This run uses the ASAP7 PDK with modified .lib files. The gates' delay, capacitance and power values were changed, so the results differ from those of the original ASAP7. The other PDK files (.lef, .gds, wire RC) are unchanged.

**config.mk**
```make
export PLATFORM = asap7
export DESIGN_NAME = adder_operand_loader
export DESIGN_NICKNAME = d
export VERILOG_FILES = /design/src/rtl/adder_loader_pkg.sv /design/src/rtl/adder_operand_loader_load_debouncer.sv /design/src/rtl/adder_operand_loader.sv
export SDC_FILE = /design/constraint.sdc
export NUM_CORES = 1
export LEC_CHECK = 0
export ABC_AREA = 1
export BUFFER_PORTS_ARGS = -buffer_cell BUFx2_ASAP7_75t_R
export CAP_MARGIN = 20
export CORE_MARGIN = 2
export CORE_UTILIZATION = 51
export CORNER = TC
export CTS_CLUSTER_SIZE = 12
export DETAILED_ROUTE_END_ITERATION = 16
export PLACE_DENSITY = 0.79
export SYNTH_ARGS = -nofsm -noshare
export SYNTH_HDL_FRONTEND = slang
export SYNTH_SLANG_ARGS = --single-unit
export TC_NLDM_LIB_FILES = /design/modified/asap7sc7p5t_AO_RVT_TT_nldm_211120.lib /design/modified/asap7sc7p5t_INVBUF_RVT_TT_nldm_220122.lib /design/modified/asap7sc7p5t_OA_RVT_TT_nldm_211120.lib /design/modified/asap7sc7p5t_SIMPLE_RVT_TT_nldm_211120.lib /design/modified/asap7sc7p5t_SEQ_RVT_TT_nldm_220123.lib
```
**constraint.sdc**
```tcl
# times in ps, capacitances in fF
create_clock -name clk -period 180 [get_ports clk]
set_input_delay 9 -clock clk [delete_from_list [all_inputs] [get_ports clk]]
set_output_delay 9 -clock clk [all_outputs]
set_load 0.5 [all_outputs]
```
**src/rtl/adder_loader_pkg.sv**
```systemverilog
// ----------------------------------------------------------------------------
// adder_loader_pkg
//   Shared definitions for the adder operand loader: FSM state encodings
//   (also driven out on the State LEDs) and the default operand width.
// ----------------------------------------------------------------------------
package adder_loader_pkg;

    localparam int DEFAULT_WIDTH = 4;

    typedef enum logic [1:0] {
        IDLE  = 2'b00,
        GOT_A = 2'b01,
        CALC  = 2'b10,
        DONE  = 2'b11
    } state_t;

endpackage

```
**src/rtl/adder_operand_loader_load_debouncer.sv**
```systemverilog
// ----------------------------------------------------------------------------
// load_debouncer
//   Filters a synchronized push-button level. The output level follows the
//   input only after the input has differed from the current output for
//   DEB_CYCLES consecutive cycles; any return to the current level restarts
//   the count. Only built when LOAD_DEBOUNCE_EN is defined.
// Ports:
//   clk      in   system clock, rising edge
//   rst      in   synchronous reset, active-high (level resets to 0)
//   din_i    in   synchronized raw level
//   level_o  out  debounced level
// ----------------------------------------------------------------------------
`ifdef LOAD_DEBOUNCE_EN
module load_debouncer #(
    parameter logic [15:0] DEB_CYCLES = 16'd1000
) (
    input  logic clk,
    input  logic rst,
    input  logic din_i,
    output logic level_o
);

    logic [15:0] cnt_q, cnt_d;
    logic        level_q, level_d;

    always_comb begin
        cnt_d   = cnt_q;
        level_d = level_q;
        if (din_i == level_q) begin
            cnt_d = 16'd0;                      // bounce back: restart
        end else if (cnt_q == DEB_CYCLES - 16'd1) begin
            level_d = din_i;                    // held long enough
            cnt_d   = 16'd0;
        end else begin
            cnt_d = cnt_q + 16'd1;
        end
    end

    always_ff @(posedge clk) begin
        if (rst) begin
            cnt_q   <= 16'd0;
            level_q <= 1'b0;
        end else begin
            cnt_q   <= cnt_d;
            level_q <= level_d;
        end
    end

    assign level_o = level_q;

endmodule
`endif

```
**src/rtl/adder_operand_loader.sv**
```systemverilog
// ----------------------------------------------------------------------------
// adder_operand_loader
//   Builds operands A and B for an external combinational adder from a single
//   switch bus, one Load press at a time, then latches the adder's
//   {Cout,Sum} into a stable Result register.
//   Optional feature: define LOAD_DEBOUNCE_EN to insert load_debouncer between
//   the synchronizer and the edge detector.
// Ports:
//   clk, rst          clock / synchronous active-high reset
//   Din[WIDTH]        operand value from switches
//   Load              raw push-button (asynchronous)
//   Clr               synchronous clear, same effect as rst except synchronizer
//   Cin_sw            carry-in switch
//   A, B, Cin         registered operands to the adder
//   Sum_in, Cout_in   adder outputs
//   Result[WIDTH+1]   latched {Cout_in,Sum_in}
//   Result_valid      Result matches current A,B,Cin
//   State[2]          FSM state for LEDs
// ----------------------------------------------------------------------------
module adder_operand_loader
    import adder_loader_pkg::*;
#(
    parameter int          WIDTH      = DEFAULT_WIDTH,
    parameter logic [15:0] DEB_CYCLES = 16'd1000
) (
    input  logic             clk,
    input  logic             rst,
    input  logic [WIDTH-1:0] Din,
    input  logic             Load,
    input  logic             Clr,
    input  logic             Cin_sw,
    output logic [WIDTH-1:0] A,
    output logic [WIDTH-1:0] B,
    output logic             Cin,
    input  logic [WIDTH-1:0] Sum_in,
    input  logic             Cout_in,
    output logic [WIDTH:0]   Result,
    output logic             Result_valid,
    output logic [1:0]       State
);

    // ---------------- Load synchronizer + edge detector ----------------
    logic sync1_q, sync2_q, prev_q;
    logic load_lvl, load_pulse;

    always_ff @(posedge clk) begin
        if (rst) begin
            sync1_q <= 1'b0;
            sync2_q <= 1'b0;
            prev_q  <= 1'b0;
        end else begin
            sync1_q <= Load;
            sync2_q <= sync1_q;
            prev_q  <= load_lvl;
        end
    end

`ifdef LOAD_DEBOUNCE_EN
    load_debouncer #(.DEB_CYCLES(DEB_CYCLES)) u_deb (
        .clk     (clk),
        .rst     (rst),
        .din_i   (sync2_q),
        .level_o (load_lvl)
    );
`else
    logic unused_deb;
    assign unused_deb = ^DEB_CYCLES;
    assign load_lvl   = sync2_q;
`endif

    // One cycle wide per press, however long Load is held.
    assign load_pulse = load_lvl & ~prev_q;

    // ---------------- Operand / result FSM ----------------
    state_t           state_q, state_d;
    logic [WIDTH-1:0] a_q, a_d, b_q, b_d;
    logic             cin_q, cin_d;
    logic [WIDTH:0]   res_q, res_d;
    logic             rv_q, rv_d;

    always_comb begin
        state_d = state_q;
        a_d     = a_q;
        b_d     = b_q;
        cin_d   = cin_q;
        res_d   = res_q;
        rv_d    = rv_q;
        case (state_q)
            IDLE: begin
                if (load_pulse) begin
                    a_d     = Din;
                    state_d = GOT_A;
                end
            end
            GOT_A: begin
                if (load_pulse) begin
                    b_d     = Din;
                    cin_d   = Cin_sw;
                    state_d = CALC;
                end
            end
            CALC: begin
                // A/B/Cin have been stable for one cycle; adder has settled.
                res_d   = {Cout_in, Sum_in};
                rv_d    = 1'b1;
                state_d = DONE;
            end
            DONE: begin
                // Next press starts a new operation; old Result stays visible.
                if (load_pulse) begin
                    a_d     = Din;
                    rv_d    = 1'b0;
                    state_d = GOT_A;
                end
            end
            default: state_d = IDLE;
        endcase
    end

    // Clr drops any coincident load since it wins over the FSM update.
    always_ff @(posedge clk) begin
        if (rst || Clr) begin
            state_q <= IDLE;
            a_q     <= '0;
            b_q     <= '0;
            cin_q   <= 1'b0;
            res_q   <= '0;
            rv_q    <= 1'b0;
        end else begin
            state_q <= state_d;
            a_q     <= a_d;
            b_q     <= b_d;
            cin_q   <= cin_d;
            res_q   <= res_d;
            rv_q    <= rv_d;
        end
    end

    assign A            = a_q;
    assign B            = b_q;
    assign Cin          = cin_q;
    assign Result       = res_q;
    assign Result_valid = rv_q;
    assign State        = state_q;

endmodule

```
**asap7_excerpts/config.mk**
```make
# From asap7/config.mk (excerpt)
# A value set with ?= is a default, which the design's own settings replace.
export DONT_USE_CELLS          = *x1p*_ASAP7* *xp*_ASAP7*
export DONT_USE_CELLS          += SDF* ICG*
export IO_PLACER_H             ?= M4
export IO_PLACER_V             ?= M5
export PLACE_DENSITY ?= 0.60
export MIN_ROUTING_LAYER       ?= M2
export MIN_CLK_ROUTING_LAYER   ?= M4
export MAX_ROUTING_LAYER       ?= M7
```
**asap7_excerpts/tech.lef**
```lef
# From asap7/lef/asap7_tech_1x_201209.lef (excerpt)
LAYER M1
  TYPE ROUTING ;
  DIRECTION VERTICAL ;
  PITCH 0.036 ;
  WIDTH 0.018 ;
END M1
LAYER M2
  TYPE ROUTING ;
  DIRECTION HORIZONTAL ;
  WIDTH 0.018 ;
  PITCH 0.045 0.036 ;
END M2
LAYER M3
  TYPE ROUTING ;
  DIRECTION VERTICAL ;
  PITCH 0.036 ;
  WIDTH 0.018 ;
END M3
LAYER M4
  TYPE ROUTING ;
  DIRECTION HORIZONTAL ;
  PITCH 0.048 ;
  WIDTH 0.024 ;
END M4
LAYER M5
  TYPE ROUTING ;
  DIRECTION VERTICAL ;
  PITCH 0.048 ;
  WIDTH 0.024 ;
END M5
LAYER M6
  TYPE ROUTING ;
  DIRECTION HORIZONTAL ;
  PITCH 0.064 ;
  WIDTH 0.032 ;
END M6
LAYER M7
  TYPE ROUTING ;
  DIRECTION VERTICAL ;
  PITCH 0.064 ;
  WIDTH 0.032 ;
  TYPE ROUTING ;
  DIRECTION VERTICAL ;
END M7
# From asap7/lef/asap7sc7p5t_28_R_1x_220121a.lef (excerpt)
SITE asap7sc7p5t
  CLASS CORE ;
  SIZE 0.054 BY 0.270 ;
END asap7sc7p5t
```
**asap7_excerpts/setRC.tcl**
```tcl
# From asap7/setRC.tcl (excerpt)
# kohm/um and fF/um, for estimates until the routed wires are extracted.
set_layer_rc -layer M2 -resistance 4.62311E-02 -capacitance 1.84542E-01
set_layer_rc -layer M3 -resistance 3.63251E-02 -capacitance 1.53955E-01
set_layer_rc -layer M4 -resistance 2.03083E-02 -capacitance 1.89434E-01
set_layer_rc -layer M5 -resistance 1.93005E-02 -capacitance 1.71593E-01
set_layer_rc -layer M6 -resistance 1.18619E-02 -capacitance 1.76146E-01
set_layer_rc -layer M7 -resistance 1.25311E-02 -capacitance 1.47030E-01
set_wire_rc -signal -resistance 3.23151E-02 -capacitance 1.73323E-01
set_wire_rc -clock -resistance 5.13971E-02 -capacitance 1.44549E-01
```
**asap7_excerpts/modified/cells.lib**
```liberty
/* modified .lib (not the original values) */
/* Excerpt of the modified library that the flow read. Cells: for some kinds of gate, the type with
   the most total area after synthesis of run 1. Some cells of the worst setup path after layout of
   run 1 are included. Some of that path's arcs have their delay table, with only the index points
   near the path's slews and loads. Of an arc's conditions, only those that set its delay on the
   path are kept. The other tables are samples, cut to their first index points. Units and nominal
   conditions, the same in each file, are given once. Other cells, attributes and tables are
   omitted. */
/* /design/modified/asap7sc7p5t_AO_RVT_TT_nldm_211120.lib (modified) */
library (asap7sc7p5t_AO_RVT_TT_nldm_211120) {
  delay_model : table_lookup;
  capacitive_load_unit (1,ff);
  leakage_power_unit : "1pW";
  time_unit : "1ps";
  voltage_unit : "1V";
  nom_voltage : 0.7;
  lu_table_template (delay_template_7x7_x1) {
    variable_1 : input_net_transition;
    variable_2 : total_output_net_capacitance;
  }
  power_lut_template (power_template_7x7_x1) {
    variable_1 : input_transition_time;
    variable_2 : total_output_net_capacitance;
  }
  cell (AOI21x1_ASAP7_75t_R) {
    area : 0.11664;
    leakage_power () {
      value : 85.0625;
    }
    pin (Y) {
      direction : output;
      function : "(!A1 * !B) + (!A2 * !B)";
      timing () {
        related_pin : "A2";
        timing_sense : negative_unate;
        timing_type : combinational;
        cell_fall (delay_template_7x7_x1) {
          index_1 ("10, 20, 40");
          index_2 ("0.36, 0.72, 1.44");
          values ( \
            "8.93411, 10.1977, 12.5873", \
            "10.9422, 12.3903, 15.0984", \
            "13.8553, 15.6853, 18.9607" \
          );
        }
      }
      internal_power () {
        related_pin : "B";
        when : "(!A1 * !A2)";
        rise_power (power_template_7x7_x1) {
          index_1 ("5, 10");
          index_2 ("0.36, 0.72, 1.44");
          values ( \
            "0.225755, 0.229268, 0.233554", \
            "0.220642, 0.225011, 0.228963" \
          );
        }
      }
    }
    pin (A1) {
      direction : input;
      capacitance : 1.05689;
    }
    pin (A2) {
      direction : input;
      capacitance : 0.915125;
    }
    pin (B) {
      direction : input;
      capacitance : 1.07765;
    }
  }
}
/* /design/modified/asap7sc7p5t_INVBUF_RVT_TT_nldm_220122.lib (modified) */
library (asap7sc7p5t_INVBUF_RVT_TT_nldm_211120) {
  lu_table_template (delay_template_7x7_x1) {
    variable_1 : input_net_transition;
    variable_2 : total_output_net_capacitance;
  }
  power_lut_template (power_template_7x7_x1) {
    variable_1 : input_transition_time;
    variable_2 : total_output_net_capacitance;
  }
  cell (BUFx12f_ASAP7_75t_R) {
    area : 0.26244;
    leakage_power () {
      value : 392.902;
    }
    pin (Y) {
      direction : output;
      function : "A";
      timing () {
        related_pin : "A";
        timing_sense : positive_unate;
        timing_type : combinational;
        cell_rise (delay_template_7x7_x1) {
          index_1 ("5, 10, 20");
          index_2 ("5.76, 11.52");
          values ( \
            "16.4011, 19.1972", \
            "18.3179, 21.1108", \
            "21.8095, 24.589" \
          );
        }
      }
    }
    pin (A) {
      direction : input;
      capacitance : 2.13202;
    }
  }
  cell (INVx1_ASAP7_75t_R) {
    area : 0.04374;
    leakage_power () {
      value : 35.2996;
    }
    pin (Y) {
      direction : output;
      function : "!A";
      timing () {
        related_pin : "A";
        timing_sense : negative_unate;
        timing_type : combinational;
        cell_rise (delay_template_7x7_x1) {
          index_1 ("5, 10, 20");
          index_2 ("0.72, 1.44, 2.88");
          values ( \
            "5.73293, 8.16824, 12.9277", \
            "7.22047, 9.6412, 14.3697", \
            "9.62236, 12.6729, 17.5666" \
          );
        }
      }
      internal_power () {
        related_pin : "A";
        rise_power (power_template_7x7_x1) {
          index_1 ("5, 10, 20");
          index_2 ("0.72, 1.44");
          values ( \
            "0.0936135, 0.0960629", \
            "0.0895025, 0.0918133", \
            "0.0880611, 0.0895217" \
          );
        }
      }
    }
    pin (A) {
      direction : input;
      capacitance : 0.446348;
    }
  }
}
/* /design/modified/asap7sc7p5t_OA_RVT_TT_nldm_211120.lib (modified) */
library (asap7sc7p5t_OA_RVT_TT_nldm_211120) {
  lu_table_template (delay_template_7x7_x1) {
    variable_1 : input_net_transition;
    variable_2 : total_output_net_capacitance;
  }
  cell (OA21x2_ASAP7_75t_R) {
    area : 0.10206;
    leakage_power () {
      value : 172.487;
    }
    pin (Y) {
      direction : output;
      function : "(A1 * B) + (A2 * B)";
      timing () {
        related_pin : "B";
        timing_sense : positive_unate;
        timing_type : combinational;
        when : "(A1 * !A2)";
        cell_rise (delay_template_7x7_x1) {
          index_1 ("20, 40, 80");
          index_2 ("1.44, 2.88, 5.76");
          values ( \
            "31.0359, 35.5501, 43.3992", \
            "36.0331, 40.6022, 48.5201", \
            "43.533, 48.2265, 56.2331" \
          );
        }
      }
    }
    pin (A1) {
      direction : input;
      capacitance : 0.538043;
    }
    pin (A2) {
      direction : input;
      capacitance : 0.567344;
    }
    pin (B) {
      direction : input;
      capacitance : 0.555474;
    }
  }
}
/* /design/modified/asap7sc7p5t_SIMPLE_RVT_TT_nldm_211120.lib (modified) */
library (asap7sc7p5t_SIMPLE_RVT_TT_nldm_211120) {
  lu_table_template (delay_template_7x7_x1) {
    variable_1 : input_net_transition;
    variable_2 : total_output_net_capacitance;
  }
  cell (AND2x2_ASAP7_75t_R) {
    area : 0.08748;
    leakage_power () {
      value : 94.3652;
    }
    pin (Y) {
      direction : output;
      function : "(A * B)";
      timing () {
        related_pin : "A";
        timing_sense : positive_unate;
        timing_type : combinational;
        cell_rise (delay_template_7x7_x1) {
          index_1 ("5, 10, 20");
          index_2 ("1.44, 2.88");
          values ( \
            "17.8557, 21.1482", \
            "18.9687, 22.2513", \
            "21.09, 24.367" \
          );
        }
      }
    }
    pin (A) {
      direction : input;
      capacitance : 0.347995;
    }
    pin (B) {
      direction : input;
      capacitance : 0.378952;
    }
  }
  cell (NAND2x2_ASAP7_75t_R) {
    area : 0.1458;
    pin (Y) {
      direction : output;
      function : "(!A) + (!B)";
      timing () {
        related_pin : "A";
        timing_sense : negative_unate;
        timing_type : combinational;
        cell_rise (delay_template_7x7_x1) {
          index_1 ("40, 80");
          index_2 ("2.88, 5.76, 11.52");
          values ( \
            "30.8457, 39.145, 53.3369", \
            "42.3112, 53.4925, 71.1471" \
          );
        }
      }
    }
    pin (A) {
      direction : input;
      capacitance : 1.65296;
    }
    pin (B) {
      direction : input;
      capacitance : 1.75399;
    }
  }
  cell (NAND3x1_ASAP7_75t_R) {
    area : 0.16038;
    leakage_power () {
      value : 62.0026;
    }
    pin (Y) {
      direction : output;
      function : "(!A) + (!B) + (!C)";
    }
    pin (A) {
      direction : input;
      capacitance : 1.11248;
    }
    pin (B) {
      direction : input;
      capacitance : 1.08388;
    }
    pin (C) {
      direction : input;
      capacitance : 1.03888;
    }
  }
  cell (NOR2x1_ASAP7_75t_R) {
    area : 0.08748;
    leakage_power () {
      value : 75.4978;
    }
    pin (Y) {
      direction : output;
      function : "(!A * !B)";
      timing () {
        related_pin : "A";
        timing_sense : negative_unate;
        timing_type : combinational;
        cell_rise (delay_template_7x7_x1) {
          index_1 ("5, 10");
          index_2 ("0.72, 1.44");
          values ( \
            "12.3449, 16.0767", \
            "14.3448, 18.1061" \
          );
        }
      }
    }
    pin (A) {
      direction : input;
      capacitance : 0.881197;
    }
    pin (B) {
      direction : input;
      capacitance : 0.895118;
    }
  }
  cell (OR3x1_ASAP7_75t_R) {
    area : 0.08748;
    leakage_power () {
      value : 64.2112;
    }
    pin (Y) {
      direction : output;
      function : "(A) + (B) + (C)";
      timing () {
        related_pin : "A";
        timing_sense : positive_unate;
        timing_type : combinational;
        cell_rise (delay_template_7x7_x1) {
          index_1 ("5, 10");
          index_2 ("0.72, 1.44");
          values ( \
            "11.8412, 14.5648", \
            "13.3326, 16.0511" \
          );
        }
      }
    }
    pin (A) {
      direction : input;
      capacitance : 0.550103;
    }
    pin (B) {
      direction : input;
      capacitance : 0.514348;
    }
    pin (C) {
      direction : input;
      capacitance : 0.514614;
    }
  }
  cell (XNOR2x2_ASAP7_75t_R) {
    area : 0.16038;
    leakage_power () {
      value : 146.653;
    }
    pin (Y) {
      direction : output;
      function : "(A * B) + (!A * !B)";
      timing () {
        related_pin : "A";
        timing_sense : positive_unate;
        timing_type : combinational;
        when : "B";
        cell_rise (delay_template_7x7_x1) {
          index_1 ("5, 10");
          index_2 ("1.44, 2.88, 5.76");
          values ( \
            "25.0254, 29.2488, 36.5017", \
            "26.3449, 30.5677, 37.8221" \
          );
        }
      }
    }
    pin (A) {
      direction : input;
      capacitance : 0.826757;
    }
    pin (B) {
      direction : input;
      capacitance : 0.799296;
    }
  }
}
/* /design/modified/asap7sc7p5t_SEQ_RVT_TT_nldm_220123.lib (modified) */
library (asap7sc7p5t_SEQ_RVT_TT_nldm_220123) {
  lu_table_template (delay_template_7x7) {
    variable_1 : input_net_transition;
    variable_2 : total_output_net_capacitance;
  }
  power_lut_template (passive_power_template_7x1) {
    variable_1 : input_transition_time;
  }
  cell (DFFHQNx1_ASAP7_75t_R) {
    area : 0.2916;
    leakage_power () {
      value : 190.682;
    }
    pin (QN) {
      direction : output;
      function : "IQN";
      timing () {
        related_pin : "CLK";
        timing_sense : non_unate;
        timing_type : rising_edge;
        cell_fall (delay_template_7x7) {
          index_1 ("20, 40");
          index_2 ("1.44, 2.88, 5.76, 11.52");
          values ( \
            "43.3987, 49.8844, 59.5796, 75.6739", \
            "47.7897, 54.274, 63.9709, 80.0771" \
          );
        }
      }
    }
    pin (CLK) {
      direction : input;
      capacitance : 0.469989;
      internal_power () {
        when : "(!D * !QN)";
        fall_power (passive_power_template_7x1) {
          index_1 ("5, 10, 20");
          values ( \
            "0.453331, 0.45062, 0.44596" \
          );
        }
      }
    }
    pin (D) {
      direction : input;
      capacitance : 0.553234;
    }
    ff (IQN,IQNN) {
      clocked_on : "CLK";
      next_state : "!D";
    }
  }
}
```
(results with the modified .lib)
# --- Cells and area after synthesis of run 1, for the excerpt's cell types ---
synth_cell_usage:
  columns: ["cell_type", "count", "total_area_um2"]
  rows:
  - ["DFFHQNx1", 20, 5.832]
  - ["AOI21x1", 17, 1.983]
  - ["INVx1", 21, 0.919]
  - ["NAND3x1", 4, 0.642]
  - ["OA21x2", 6, 0.612]
  - ["OR3x1", 6, 0.525]
  - ["NAND2x2", 3, 0.437]
  - ["BUFx12f", 1, 0.262]
  - ["NOR2x1", 3, 0.262]
  - ["XNOR2x2", 1, 0.160]
  - ["AND2x2", 1, 0.087]
  - ["other types (11)", 22, 2.143]
  - ["all cells", 105, 13.866]

# --- Worst setup path after layout of run 1, arc by arc ---
# Loads are pin plus wire capacitance. Wire resistance can move a delay away from a plain table lookup.
layout_path_start:
  kind: "register -> register"
  launch_clk_at_ps: 49.6
layout_path_arcs:
  columns: ["cell_type", "arc", "edges", "input_wire_delay_ps", "input_transition_ps", "fanout", "output_load_fF", "cell_delay_ps"]
  rows:
  - ["DFFHQNx1", "CLK -> QN", "rise -> fall", 0.0, 36.0, 5, 5.59, 62.3]
  - ["NAND2x2", "A -> Y", "fall -> rise", 0.4, 41.9, 13, 10.75, 51.9]
  - ["OA21x2", "B -> Y", "rise -> rise", 1.1, 72.3, 1, 0.96, 40.5]
  - ["AOI21x1", "A2 -> Y", "rise -> fall", 0.1, 13.9, 1, 0.66, 10.8]
layout_capture:
  arrival_ps: 216.8
  t_required_ps: 224.9
  slack_ps: 8.1

(results with the modified .lib)
==> results of run 1 <==
-- worst max-delay path by stage --
| stage | start | endpoint | slack [ps] | depth (start not counted) |
|---|---|---|---|---|
| floorplan | State[1]$_SDFFE_PP0P_ | Result[1]$_SDFFE_PP0P_ | 15 | 5 |
| global placement | State[1]$_SDFFE_PP0P_ | State[0]$_SDFFE_PP0P_ | 14 | 4 |
| detailed placement | State[1]$_SDFFE_PP0P_ | B[3]$_SDFFE_PP0P_ | 12 | 4 |
| CTS | State[1]$_SDFFE_PP0P_ | B[3]$_SDFFE_PP0P_ | 8 | 4 |
| global route | State[1]$_SDFFE_PP0P_ | B[2]$_SDFFE_PP0P_ | 2 | 4 |
| finish | State[0]$_SDFFE_PP0P_ | State[1]$_SDFFE_PP0P_ | 8 | 3 |
-- final cells by class --
| class | instances | area share [%] |
|---|---|---|
| clock buffer | 3 | 1.22 |
| inverter | 27 | 7.74 |
| multi-input combinational | 54 | 33.7 |
| sequential | 20 | 32.6 |
| tap | 36 | 5.87 |
| timing repair buffer | 46 | 18.8 |
-- sequential cells by signal, indices dropped and copies added (netlist names) --
signal / count
Result: 5
State: 2
A: 4
load_lvl: 1
B: 4
Result_valid: 1
Cin: 1
prev_q: 1
sync1_q: 1
-- cells in the mapped netlist --
cell type | number | area [um2]
INVx1 | 21 | 0.919
DFFHQNx1 | 20 | 5.83
AOI21x1 | 17 | 1.98
AO21x1 | 7 | 0.612
OA21x2 | 6 | 0.612
OR3x1 | 6 | 0.525
NAND3x1 | 4 | 0.642
OAI21x1 | 4 | 0.467
NAND2x2 | 3 | 0.437
NOR2x1 | 3 | 0.262
INVx2 | 2 | 0.117
INVx3 | 2 | 0.146
AND2x2 | 1 | 0.0875
BUFx12f | 1 | 0.262
BUFx3 | 1 | 0.0875
BUFx4f | 1 | 0.117
BUFx6f | 1 | 0.146
INVx4 | 1 | 0.0875
INVx6 | 1 | 0.117
NAND2x1 | 1 | 0.0875
XNOR2x2 | 1 | 0.160
XOR2x2 | 1 | 0.160
-- cell families (layout without fill, tap and decap cells) --
| kind of cell | after synthesis | count (layout) | share of synthesized area [%] |
|---|---|---|---|
| compound gates | 34 | 34 | 26.5 |
| buf+inv | 31 | 76 | 14.4 |
| flops | 20 | 20 | 42.1 |
| simple gates | 18 | 18 | 14.7 |
| xor+xnor | 2 | 2 | 2.31 |
-- power by group --
group          total, uW  switching (uW)  leakage [uW]  internal (uW)
combinational       23.9            12.1       0.00737           11.8
clock               55.5            37.4     0.0000982           18.1
sequential           105           0.911       0.00365            104
-- routing by layer --
metal | wire length [um] | GRT usage, % | vias up
M1 | - | - | 418
M2 | 92 | 6.96 | 489
M3 | 118 | 7.07 | 46
M4 | 21 | 1.97 | 25
M5 | 27 | 2.85 | 2
M6 | 0 | 0 | 0
M7 | 0 | 0 | -
-- placed cells by master (no fill, tap or decap) --
| cell | Yosys | final |
|---|---|---|
| DFFHQNx1 | 20 | 20 |
| OAI21x1 | 4 | 4 |
| INVx2 | 2 | 2 |
| INVx4 | 1 | 1 |
| XNOR2x2 | 1 | 1 |
| INVx6 | 1 | 1 |
| NOR2x1 | 3 | 3 |
| OR3x1 | 6 | 6 |
| NAND2x2 | 3 | 3 |
| BUFx3 | 1 | 1 |
| INVx3 | 2 | 2 |
| AOI21x1 | 17 | 17 |
| AND2x2 | 1 | 1 |
| NAND3x1 | 4 | 4 |
| BUFx2 | 0 | 48 |
| NAND2x1 | 1 | 1 |
| XOR2x2 | 1 | 1 |
| INVx1 | 21 | 21 |
| AO21x1 | 7 | 7 |
| OA21x2 | 6 | 6 |
-- tightest hold or removal path, stage by stage --
cell and delay, ps:
BUFx2 14, NOR2x1 12, INVx3 19, AOI21x1 14
-- per-stage QoR --
step | utilization, % | instances | hold WS [ps] | instance area [um2]
2_1_floorplan | - | 105 | 8.32 | 13.9
3_3_place_gp | 66.5 | 168 | 33.5 | 16.6
3_5_place_dp | 66.5 | 168 | 33.8 | 16.6
4_1_cts | 71.5 | 185 | 0.0350 | 17.8
5_1_grt | 71.8 | 186 | 5.59 | 17.9
6_report | 71.8 | 186 | 6.39 | 17.9
==> flow_summary_export.csv, run 1 <==
group,metric,value,unit
status,status,"finished clean",
hold_path,worstHoldStart,"Clr",
synthesis,synth_area_per_cell,0.132,um2
worst_setup_path,arrival,217,ps
final_layout,area_growth,29.0,%
power_and_ir_drop,power_density,10300,mW/mm2
floorplan,core,24.9,um2
worst_setup_path,path_cells,"NAND2x2, OA21x2, AOI21x1",
final_layout,antennaDiodeCount,0,
worst_setup_path,cp_slowest_cell,"DFFHQNx1",
routing,via_count,980,
worst_setup_path,crit_required,225,ps
floorplan,die_w,9.21,um
power_and_ir_drop,power,184,uW
synthesis,synthCells,105,
routing,drc,0,
synthesis,yosysWarnings,1,
power_and_ir_drop,power_leakage,0.0111,uW
final_layout,nets,166,
sta,rsz0062_at_grt,"no",
sta,fin_tns_setup,0,ps
hold_path,min_path_cells,4,
worst_setup_path,startpoint_type,"flip-flop",
worst_setup_path,path_class,"reg -> reg",
place,pre_cts_ws,12.1,ps
worst_setup_path,endpoint_kind,"flip-flop",
clock_network,cts_buffers,3,
clock_network,worstSkewPairLatency,50,ps
worst_setup_path,r2r_setup_slack,8,ps
sta,setup_viol,0,
sta,relSlewSlack,77.4,%
synthesis,synthDistinctLibCells,22,
sta,slew_viol_final,0,
worst_setup_path,cp_slowest_stage_delay,62,ps
routing,dr.first_iter.drc_count,18,
place,gp_congestion,0.504,
worst_setup_path,worst_r2r_endpoint,"State[1]$_SDFFE_PP0P_",
hold_path,hold_end,"State[0]$_SDFFE_PP0P_",
routing,ant_nets,0,
final_layout,multi_input_area,6.04,um2
floorplan,fp.dieH,9.21,um
power_and_ir_drop,peakVddDrop,5.15,mV
sta,fin_crit,172,ps
global_route,grt_pass1_wl,422,um
global_route,grt_usage,3.82,%
worst_setup_path,worst-r2r-cell-count,3,
place,place_hpwl,201,um
sta,worst_clock_skew,4.96,ps
final_layout,seq_area,5.83,um2
hold_path,hold_class,"in -> reg",
sta,max_freq,5820,MHz
routing,post_drt_wl_per_cell,1.39,um
sta,period_share,95.5,%
clock_network,cts_tree,"done",
global_route,grt_overflow_total,0,
floorplan,io_pins,31,
run,cap_violations,0,
clock_network,clockBufferDepth,2,
floorplan,start_util,55.6,%
worst_setup_path,cp_max_fo,13,
floorplan,dieArea,84.9,um2
routing,routed_wl,259,um
routing,vias_per_cell,5.27,
sta,layout_setup_ws,8.11,ps
clock_network,postCtsSetupBuffers,0,
place,io_buffer_count,30,
clock_network,clock_sinks,20,
clock_network,root_buffer,"BUFx2",
floorplan,rows,18,
routing,drtPass1Iterations,2,
worst_setup_path,r2r-start,"State[0]$_SDFFE_PP0P_",
global_route,grt_pass1_vias,907,
worst_setup_path,path_buf_inv,0,
final_layout,drive_gt1_share,44.7,%
sta,hold_violations,0,
worst_setup_path,cpLargestDelayFamily,"flip-flops",
clock_network,hold_buffers,14,
clock_network,post_cts_resized,0,
synthesis,syn-num-nets,119,
final_layout,num-fill-cells,143,
clock_network,clk_pin_slew_worst_paths,36,ps
synthesis,synth_seq_area_share,42.1,%
global_route,grt_max_degree,18,
sta,worst_slew_pin_slew,72.3,ps
synthesis,synth.cell_area,13.9,um2
clock_network,htreeDepth,1,
synthesis,synth_seq_cells,20,
(Power assumes the default switching activity.)
==> run 2: changes to the inputs <==
--- a/config.mk
+++ b/config.mk
@@ -9,11 +9,10 @@
 export BUFFER_PORTS_ARGS = -buffer_cell BUFx2_ASAP7_75t_R
 export CAP_MARGIN = 20
 export CORE_MARGIN = 2
-export CORE_UTILIZATION = 51
+export CORE_UTILIZATION = 40
 export CORNER = TC
 export CTS_CLUSTER_SIZE = 12
 export DETAILED_ROUTE_END_ITERATION = 16
-export PLACE_DENSITY = 0.79
 export SYNTH_ARGS = -nofsm -noshare
 export SYNTH_HDL_FRONTEND = slang
 export SYNTH_SLANG_ARGS = --single-unit
(results with the modified .lib)
==> run 2 against run 1 <==
Effect of this change:
- utilization fell by 16 points
- first-iteration DRC count decreased by 67%
- largest power group unchanged
- critical path depth decreased by 1
- die area grew 15%
- critical path type unchanged
==> flow_summary_export.csv, run 2 (synthesized netlist as in run 1, its figures left out) <==
group,metric,value,unit
place,io_buffer_count,30,
routing,ant_nets,0,
sta,relSlewSlack,77.1,%
power_and_ir_drop,power_density,10500,mW/mm2
power_and_ir_drop,seq_power_share,54.6,%
floorplan,fp.dieH,9.89,um
clock_network,cts_tree,"done",
sta,worst_slew_pin_slew,73.3,ps
final_layout,layout_commonest_cell,"BUFx2",
hold_path,hold_class,"in -> reg",
worst_setup_path,crit_required,221,ps
routing,post_drt_wl_per_cell,1.34,um
sta,setup_viol,0,
worst_setup_path,cp_max_fo,13,
floorplan,io_pins,31,
final_layout,area_growth,32.6,%
clock_network,clk_pin_slew_worst_paths,40,ps
global_route,grt_usage,3.39,%
power_and_ir_drop,intPower,137,uW
worst_setup_path,endpoint_kind,"flip-flop",
clock_network,postCtsSetupBuffers,0,
routing,routed_wl,262,um
sta,hold_violations,0,
final_layout,final_area,18.4,um2
routing,drc,0,
clock_network,root_buffer,"BUFx2",
sta,fin_crit,171,ps
floorplan,start_util,41.9,%
routing,drtPass1Iterations,2,
global_route,grt_max_degree,14,
power_and_ir_drop,p_sw_share,28.8,%
place,place_hpwl,203,um
global_route,grt_pass1_vias,953,
final_layout,layout_common_cells,"BUFx2 (49), INVx1 (21), DFFHQNx1 (19)",
power_and_ir_drop,peakVddDrop,6.36,mV
power_and_ir_drop,p_switching,55.4,uW
worst_setup_path,r2r_setup_slack,9,ps
floorplan,core,33.1,um2
clock_network,cts_buffers,3,
power_and_ir_drop,pwr-share-comb,13.0,%
worst_setup_path,startpoint_type,"flip-flop",
worst_setup_path,path_class,"reg -> reg",
floorplan,die_w,9.89,um
routing,dr.first_iter.drc_count,6,
floorplan,rows,21,
power_and_ir_drop,power_leakage,0.0114,uW
routing,via_count,963,
final_layout,drive_gt1_share,46.4,%
final_layout,largest_register_ffs,5,
clock_network,htreeDepth,1,
routing,vias_per_cell,4.94,
status,status,"finished clean",
sta,max_freq,5860,MHz
clock_network,worstSkewPairLatency,51,ps
worst_setup_path,arrival,211,ps
sta,rsz0062_at_grt,"no",
final_layout,antennaDiodeCount,0,
power_and_ir_drop,clkPwrFrac,32.4,%
place,place_area,16.9,um2
clock_network,clock_sinks,20,
sta,worst_clock_skew,5.07,ps
clock_network,clockBufferDepth,2,
run,cap_violations,0,
final_layout,nets,168,
sta,slew_viol_final,0,
global_route,grt_overflow_total,0,
sta,period_share,94.8,%
global_route,grt_pass1_wl,430,um
sta,fin_tns_setup,0,ps
floorplan,dieArea,97.8,um2
place,gp_congestion,0.492,
run 2: worst max-delay path, stage by stage (launching register included):
cell	delay, ps
DFFHQNx1	63
NAND2x2	52
OA21x2	42
run 2: per-stage QoR:
step,power (uW),std cells,hold slack (ps),util [%],setup WS [ps]
2_1_floorplan,122,105,8.32,-,14.7
3_3_place_gp,129,175,33.6,51.1,13.2
3_5_place_dp,129,175,33.7,51.1,8.48
4_1_cts,194,195,1.35,55.6,5.54
5_1_grt,199,195,0.165,55.6,2.48
6_report,192,195,2.43,55.6,9.36
run 2: metal layers:
metal	share of wire (%)	vias to the layer above	global-route usage, %	wire (um)
M1	-	423	-	-
M2	40	479	7.12	105
M3	46	44	6.27	120
M4	9.9	17	2.13	26
M5	3.4	0	1.08	9
M6	0	0	0	0
M7	0	-	0	0
run 2: final cells by class:
type | instances | area [um2]
clock buffers | 3 | 0.219
clock inverters | 1 | 0.0875
fillers | 172 | 14.7
inverters | 27 | 1.39
multi-input cells | 54 | 6.04
flip-flops and latches | 20 | 5.85
well taps | 42 | 1.22
repair buffers | 48 | 3.59
run 2: path summary, 6_finish.rpt:
| kind | start | depth (start not counted) | endpoint |
|---|---|---|---|
| worst max-delay path | State[0]$_SDFFE_PP0P_ | 2 | Result[4]$_SDFFE_PP0P_ |
| worst min-delay path | Sum_in[3] | 3 | Result[3]$_SDFFE_PP0P_ |
| worst max register to register | State[0]$_SDFFE_PP0P_ | 2 | Result[4]$_SDFFE_PP0P_ |
| worst min register to register | sync1_q$_SDFF_PP0_ | 1 | load_lvl$_SDFF_PP0_ |
run 2: power groups by stage:
stage / sequential (uW) / clock (uW) / combinational, uW
2_1_floorplan: 110 / 0 / 12.2
3_3_place_gp: 110 / 0 / 19.3
3_5_place_dp: 110 / 0 / 19.3
4_1_cts: 105 / 64.2 / 25.2
5_1_grt: 105 / 67.2 / 26.5
6_report: 105 / 62.3 / 25.0
run 2: repair_timing:
| action | in CTS | in global routing |
|---|---|---|
| setup endpoints to repair | 0 | 1 |
| hold buffers | 16 | 0 |
| endpoints found under the hold margin | 20 | 0 |
| resized for setup | 0 | 1 |
==> run 3: changes to the inputs <==
--- a/config.mk
+++ b/config.mk
@@ -8,11 +8,15 @@
 export ABC_AREA = 1
 export BUFFER_PORTS_ARGS = -buffer_cell BUFx2_ASAP7_75t_R
 export CAP_MARGIN = 20
+export CELL_PAD_IN_SITES_DETAIL_PLACEMENT = 1
+export CELL_PAD_IN_SITES_GLOBAL_PLACEMENT = 1
 export CORE_MARGIN = 2
 export CORE_UTILIZATION = 40
 export CORNER = TC
 export CTS_CLUSTER_SIZE = 12
 export DETAILED_ROUTE_END_ITERATION = 16
+export PLACE_DENSITY_LB_ADDON = 0.1
+export REMOVE_ABC_BUFFERS = 1
 export SYNTH_ARGS = -nofsm -noshare
 export SYNTH_HDL_FRONTEND = slang
 export SYNTH_SLANG_ARGS = --single-unit
(results with the modified .lib)
==> run 3 against run 2 <==
Effect of this change:
- sequential cell count stayed put
- die area did not move
- utilization is 0.53 points lower
- combinational power barely moved
- non-clock buffer count shrank 1
- power down 2.9%
- design area decreased by 0.95%
- sequential power is essentially flat
- worst hold slack got worse by 1.5 ps
- final cell count fell by 1.0%
- setup slack worse by 0.70 ps
- wire length grew 5.3%
- critical endpoint is now B[0]$_SDFFE_PP0P_
- largest power group unchanged
==> flow_summary_export.csv, run 3 (synthesized netlist as in run 1, its figures left out) <==
group,metric,value,unit
status,status,"finished clean",
sta,relSlewSlack,77.2,%
final_layout,area_growth,31.3,%
final_layout,layout_commonest_cell,"BUFx2",
sta,fin_crit,171,ps
clock_network,cts_buffers,3,
worst_setup_path,endpoint_kind,"flip-flop",
routing,drtPass1Iterations,2,
floorplan,core,33.1,um2
routing,vias_per_cell,4.94,
global_route,grt_pass1_vias,1000,
floorplan,io_pins,31,
clock_network,clockBufferDepth,2,
sta,rsz0062_at_grt,"no",
place,place_hpwl,221,um
worst_setup_path,worst-r2r-cell-count,4,
clock_network,htreeDepth,1,
clock_network,clock_sinks,20,
routing,via_count,953,
sta,hold_violations,0,
final_layout,utilization,55.1,%
power_and_ir_drop,peakVddDrop,5.71,mV
run,cap_violations,0,
global_route,grt_overflow_total,0,
worst_setup_path,path_class,"reg -> reg",
sta,period_share,95.2,%
hold_path,worstHoldStart,"Clr",
power_and_ir_drop,power_density,10300,mW/mm2
floorplan,die_w,9.89,um
worst_setup_path,worst_r2r_endpoint,"B[0]$_SDFFE_PP0P_",
routing,post_drt_wl_per_cell,1.43,um
clock_network,cts_tree,"done",
worst_setup_path,r2r-start,"State[1]$_SDFFE_PP0P_",
global_route,grt_max_degree,14,
worst_setup_path,startpoint_type,"flip-flop",
clock_network,clk_pin_slew_worst_paths,36,ps
power_and_ir_drop,power_leakage,0.0113,uW
hold_path,hold_end,"A[2]$_SDFFE_PP0P_",
hold_path,hold_class,"in -> reg",
place,io_buffer_count,30,
global_route,grt_usage,3.57,%
floorplan,fp.dieH,9.89,um
hold_path,min_path_cells,4,
final_layout,antennaDiodeCount,0,
routing,ant_nets,0,
floorplan,dieArea,97.8,um2
sta,slew_viol_final,0,
worst_setup_path,arrival,209,ps
place,gp_congestion,0.493,
worst_setup_path,crit_required,218,ps
final_layout,nets,167,
worst_setup_path,r2r_setup_slack,9,ps
sta,fin_tns_setup,0,ps
final_layout,drive_gt1_share,45.0,%
clock_network,worstSkewPairLatency,49,ps
routing,routed_wl,276,um
floorplan,start_util,41.9,%
global_route,grt_pass1_wl,460,um
sta,setup_viol,0,
sta,worst_slew_pin_slew,73.1,ps
routing,drc,0,
clock_network,root_buffer,"BUFx2",
final_layout,layout_common_cells,"BUFx2 (48), INVx1 (21), DFFHQNx1 (20)",
sta,max_freq,5840,MHz
worst_setup_path,cp_max_fo,7,
floorplan,rows,21,
final_layout,largest_register_ffs,5,
sta,worst_clock_skew,3.34,ps
routing,dr.first_iter.drc_count,5,
## run 3: metal layers
metal / vias up / wire [um] / GRT usage (%)
M7: - / 0 / 0
M4: 14 / 27 / 2.30
M3: 35 / 123 / 6.77
M2: 484 / 109 / 6.88
M5: 0 / 15 / 1.58
M1: 420 / - / -
M6: 0 / 0 / 0
## run 3: worst max-delay path by stage
| stage | start | to | slack, ps |
|---|---|---|---|
| detailed placement | State[1]$_SDFFE_PP0P_ | State[0]$_SDFFE_PP0P_ | 10 |
| floorplan | load_lvl$_SDFF_PP0_ | B[0]$_SDFFE_PP0P_ | 9 |
| global route | State[1]$_SDFFE_PP0P_ | B[0]$_SDFFE_PP0P_ | 2 |
| finish | State[1]$_SDFFE_PP0P_ | B[0]$_SDFFE_PP0P_ | 9 |
| CTS | State[1]$_SDFFE_PP0P_ | B[0]$_SDFFE_PP0P_ | 8 |
| global placement | State[1]$_SDFFE_PP0P_ | State[0]$_SDFFE_PP0P_ | 12 |
## run 3: final cells by class
cell class,count,area (um2)
repair buffers,47,3.51
clock buffers,3,0.219
inverters,27,1.39
multi-input cells,54,6.04
well taps,42,1.22
flip-flops and latches,20,5.83
fillers,260,14.9
## run 3: what timing repair did
action / 4_1_cts / 5_1_grt
hold buffers: 15 / 0
hold endpoints to repair: 17 / 0
resized for setup: 0 / 0
setup buffers: 0 / 0
## run 3: power breakdown
| group | internal [uW] | switching (uW) | total (uW) |
|---|---|---|---|
| sequential | 104 | 0.932 | 105 |
| clock | 18.2 | 38.8 | 56.9 |
| combinational | 12.5 | 12.3 | 24.8 |
| total | 135 | 52.0 | 187 |
## run 3: critical path, stage by stage (launching register included)
cell	delay (ps)
DFFHQNx1	65
NAND2x2	39
INVx3	14
AO21x1	27
AOI21x1	14
## run 3: stage by stage
step	power [uW]	area (um2)	hold slack [ps]	setup WS, ps	instances
finish	187	18.2	0.973	8.66	193
global route	192	18.2	2.16	1.79	193
CTS	188	18.2	1.21	8.49	193
detailed placement	129	16.9	34.3	10.1	175
global placement	129	16.9	33.9	11.5	175
floorplan	120	13.3	8.32	8.87	101
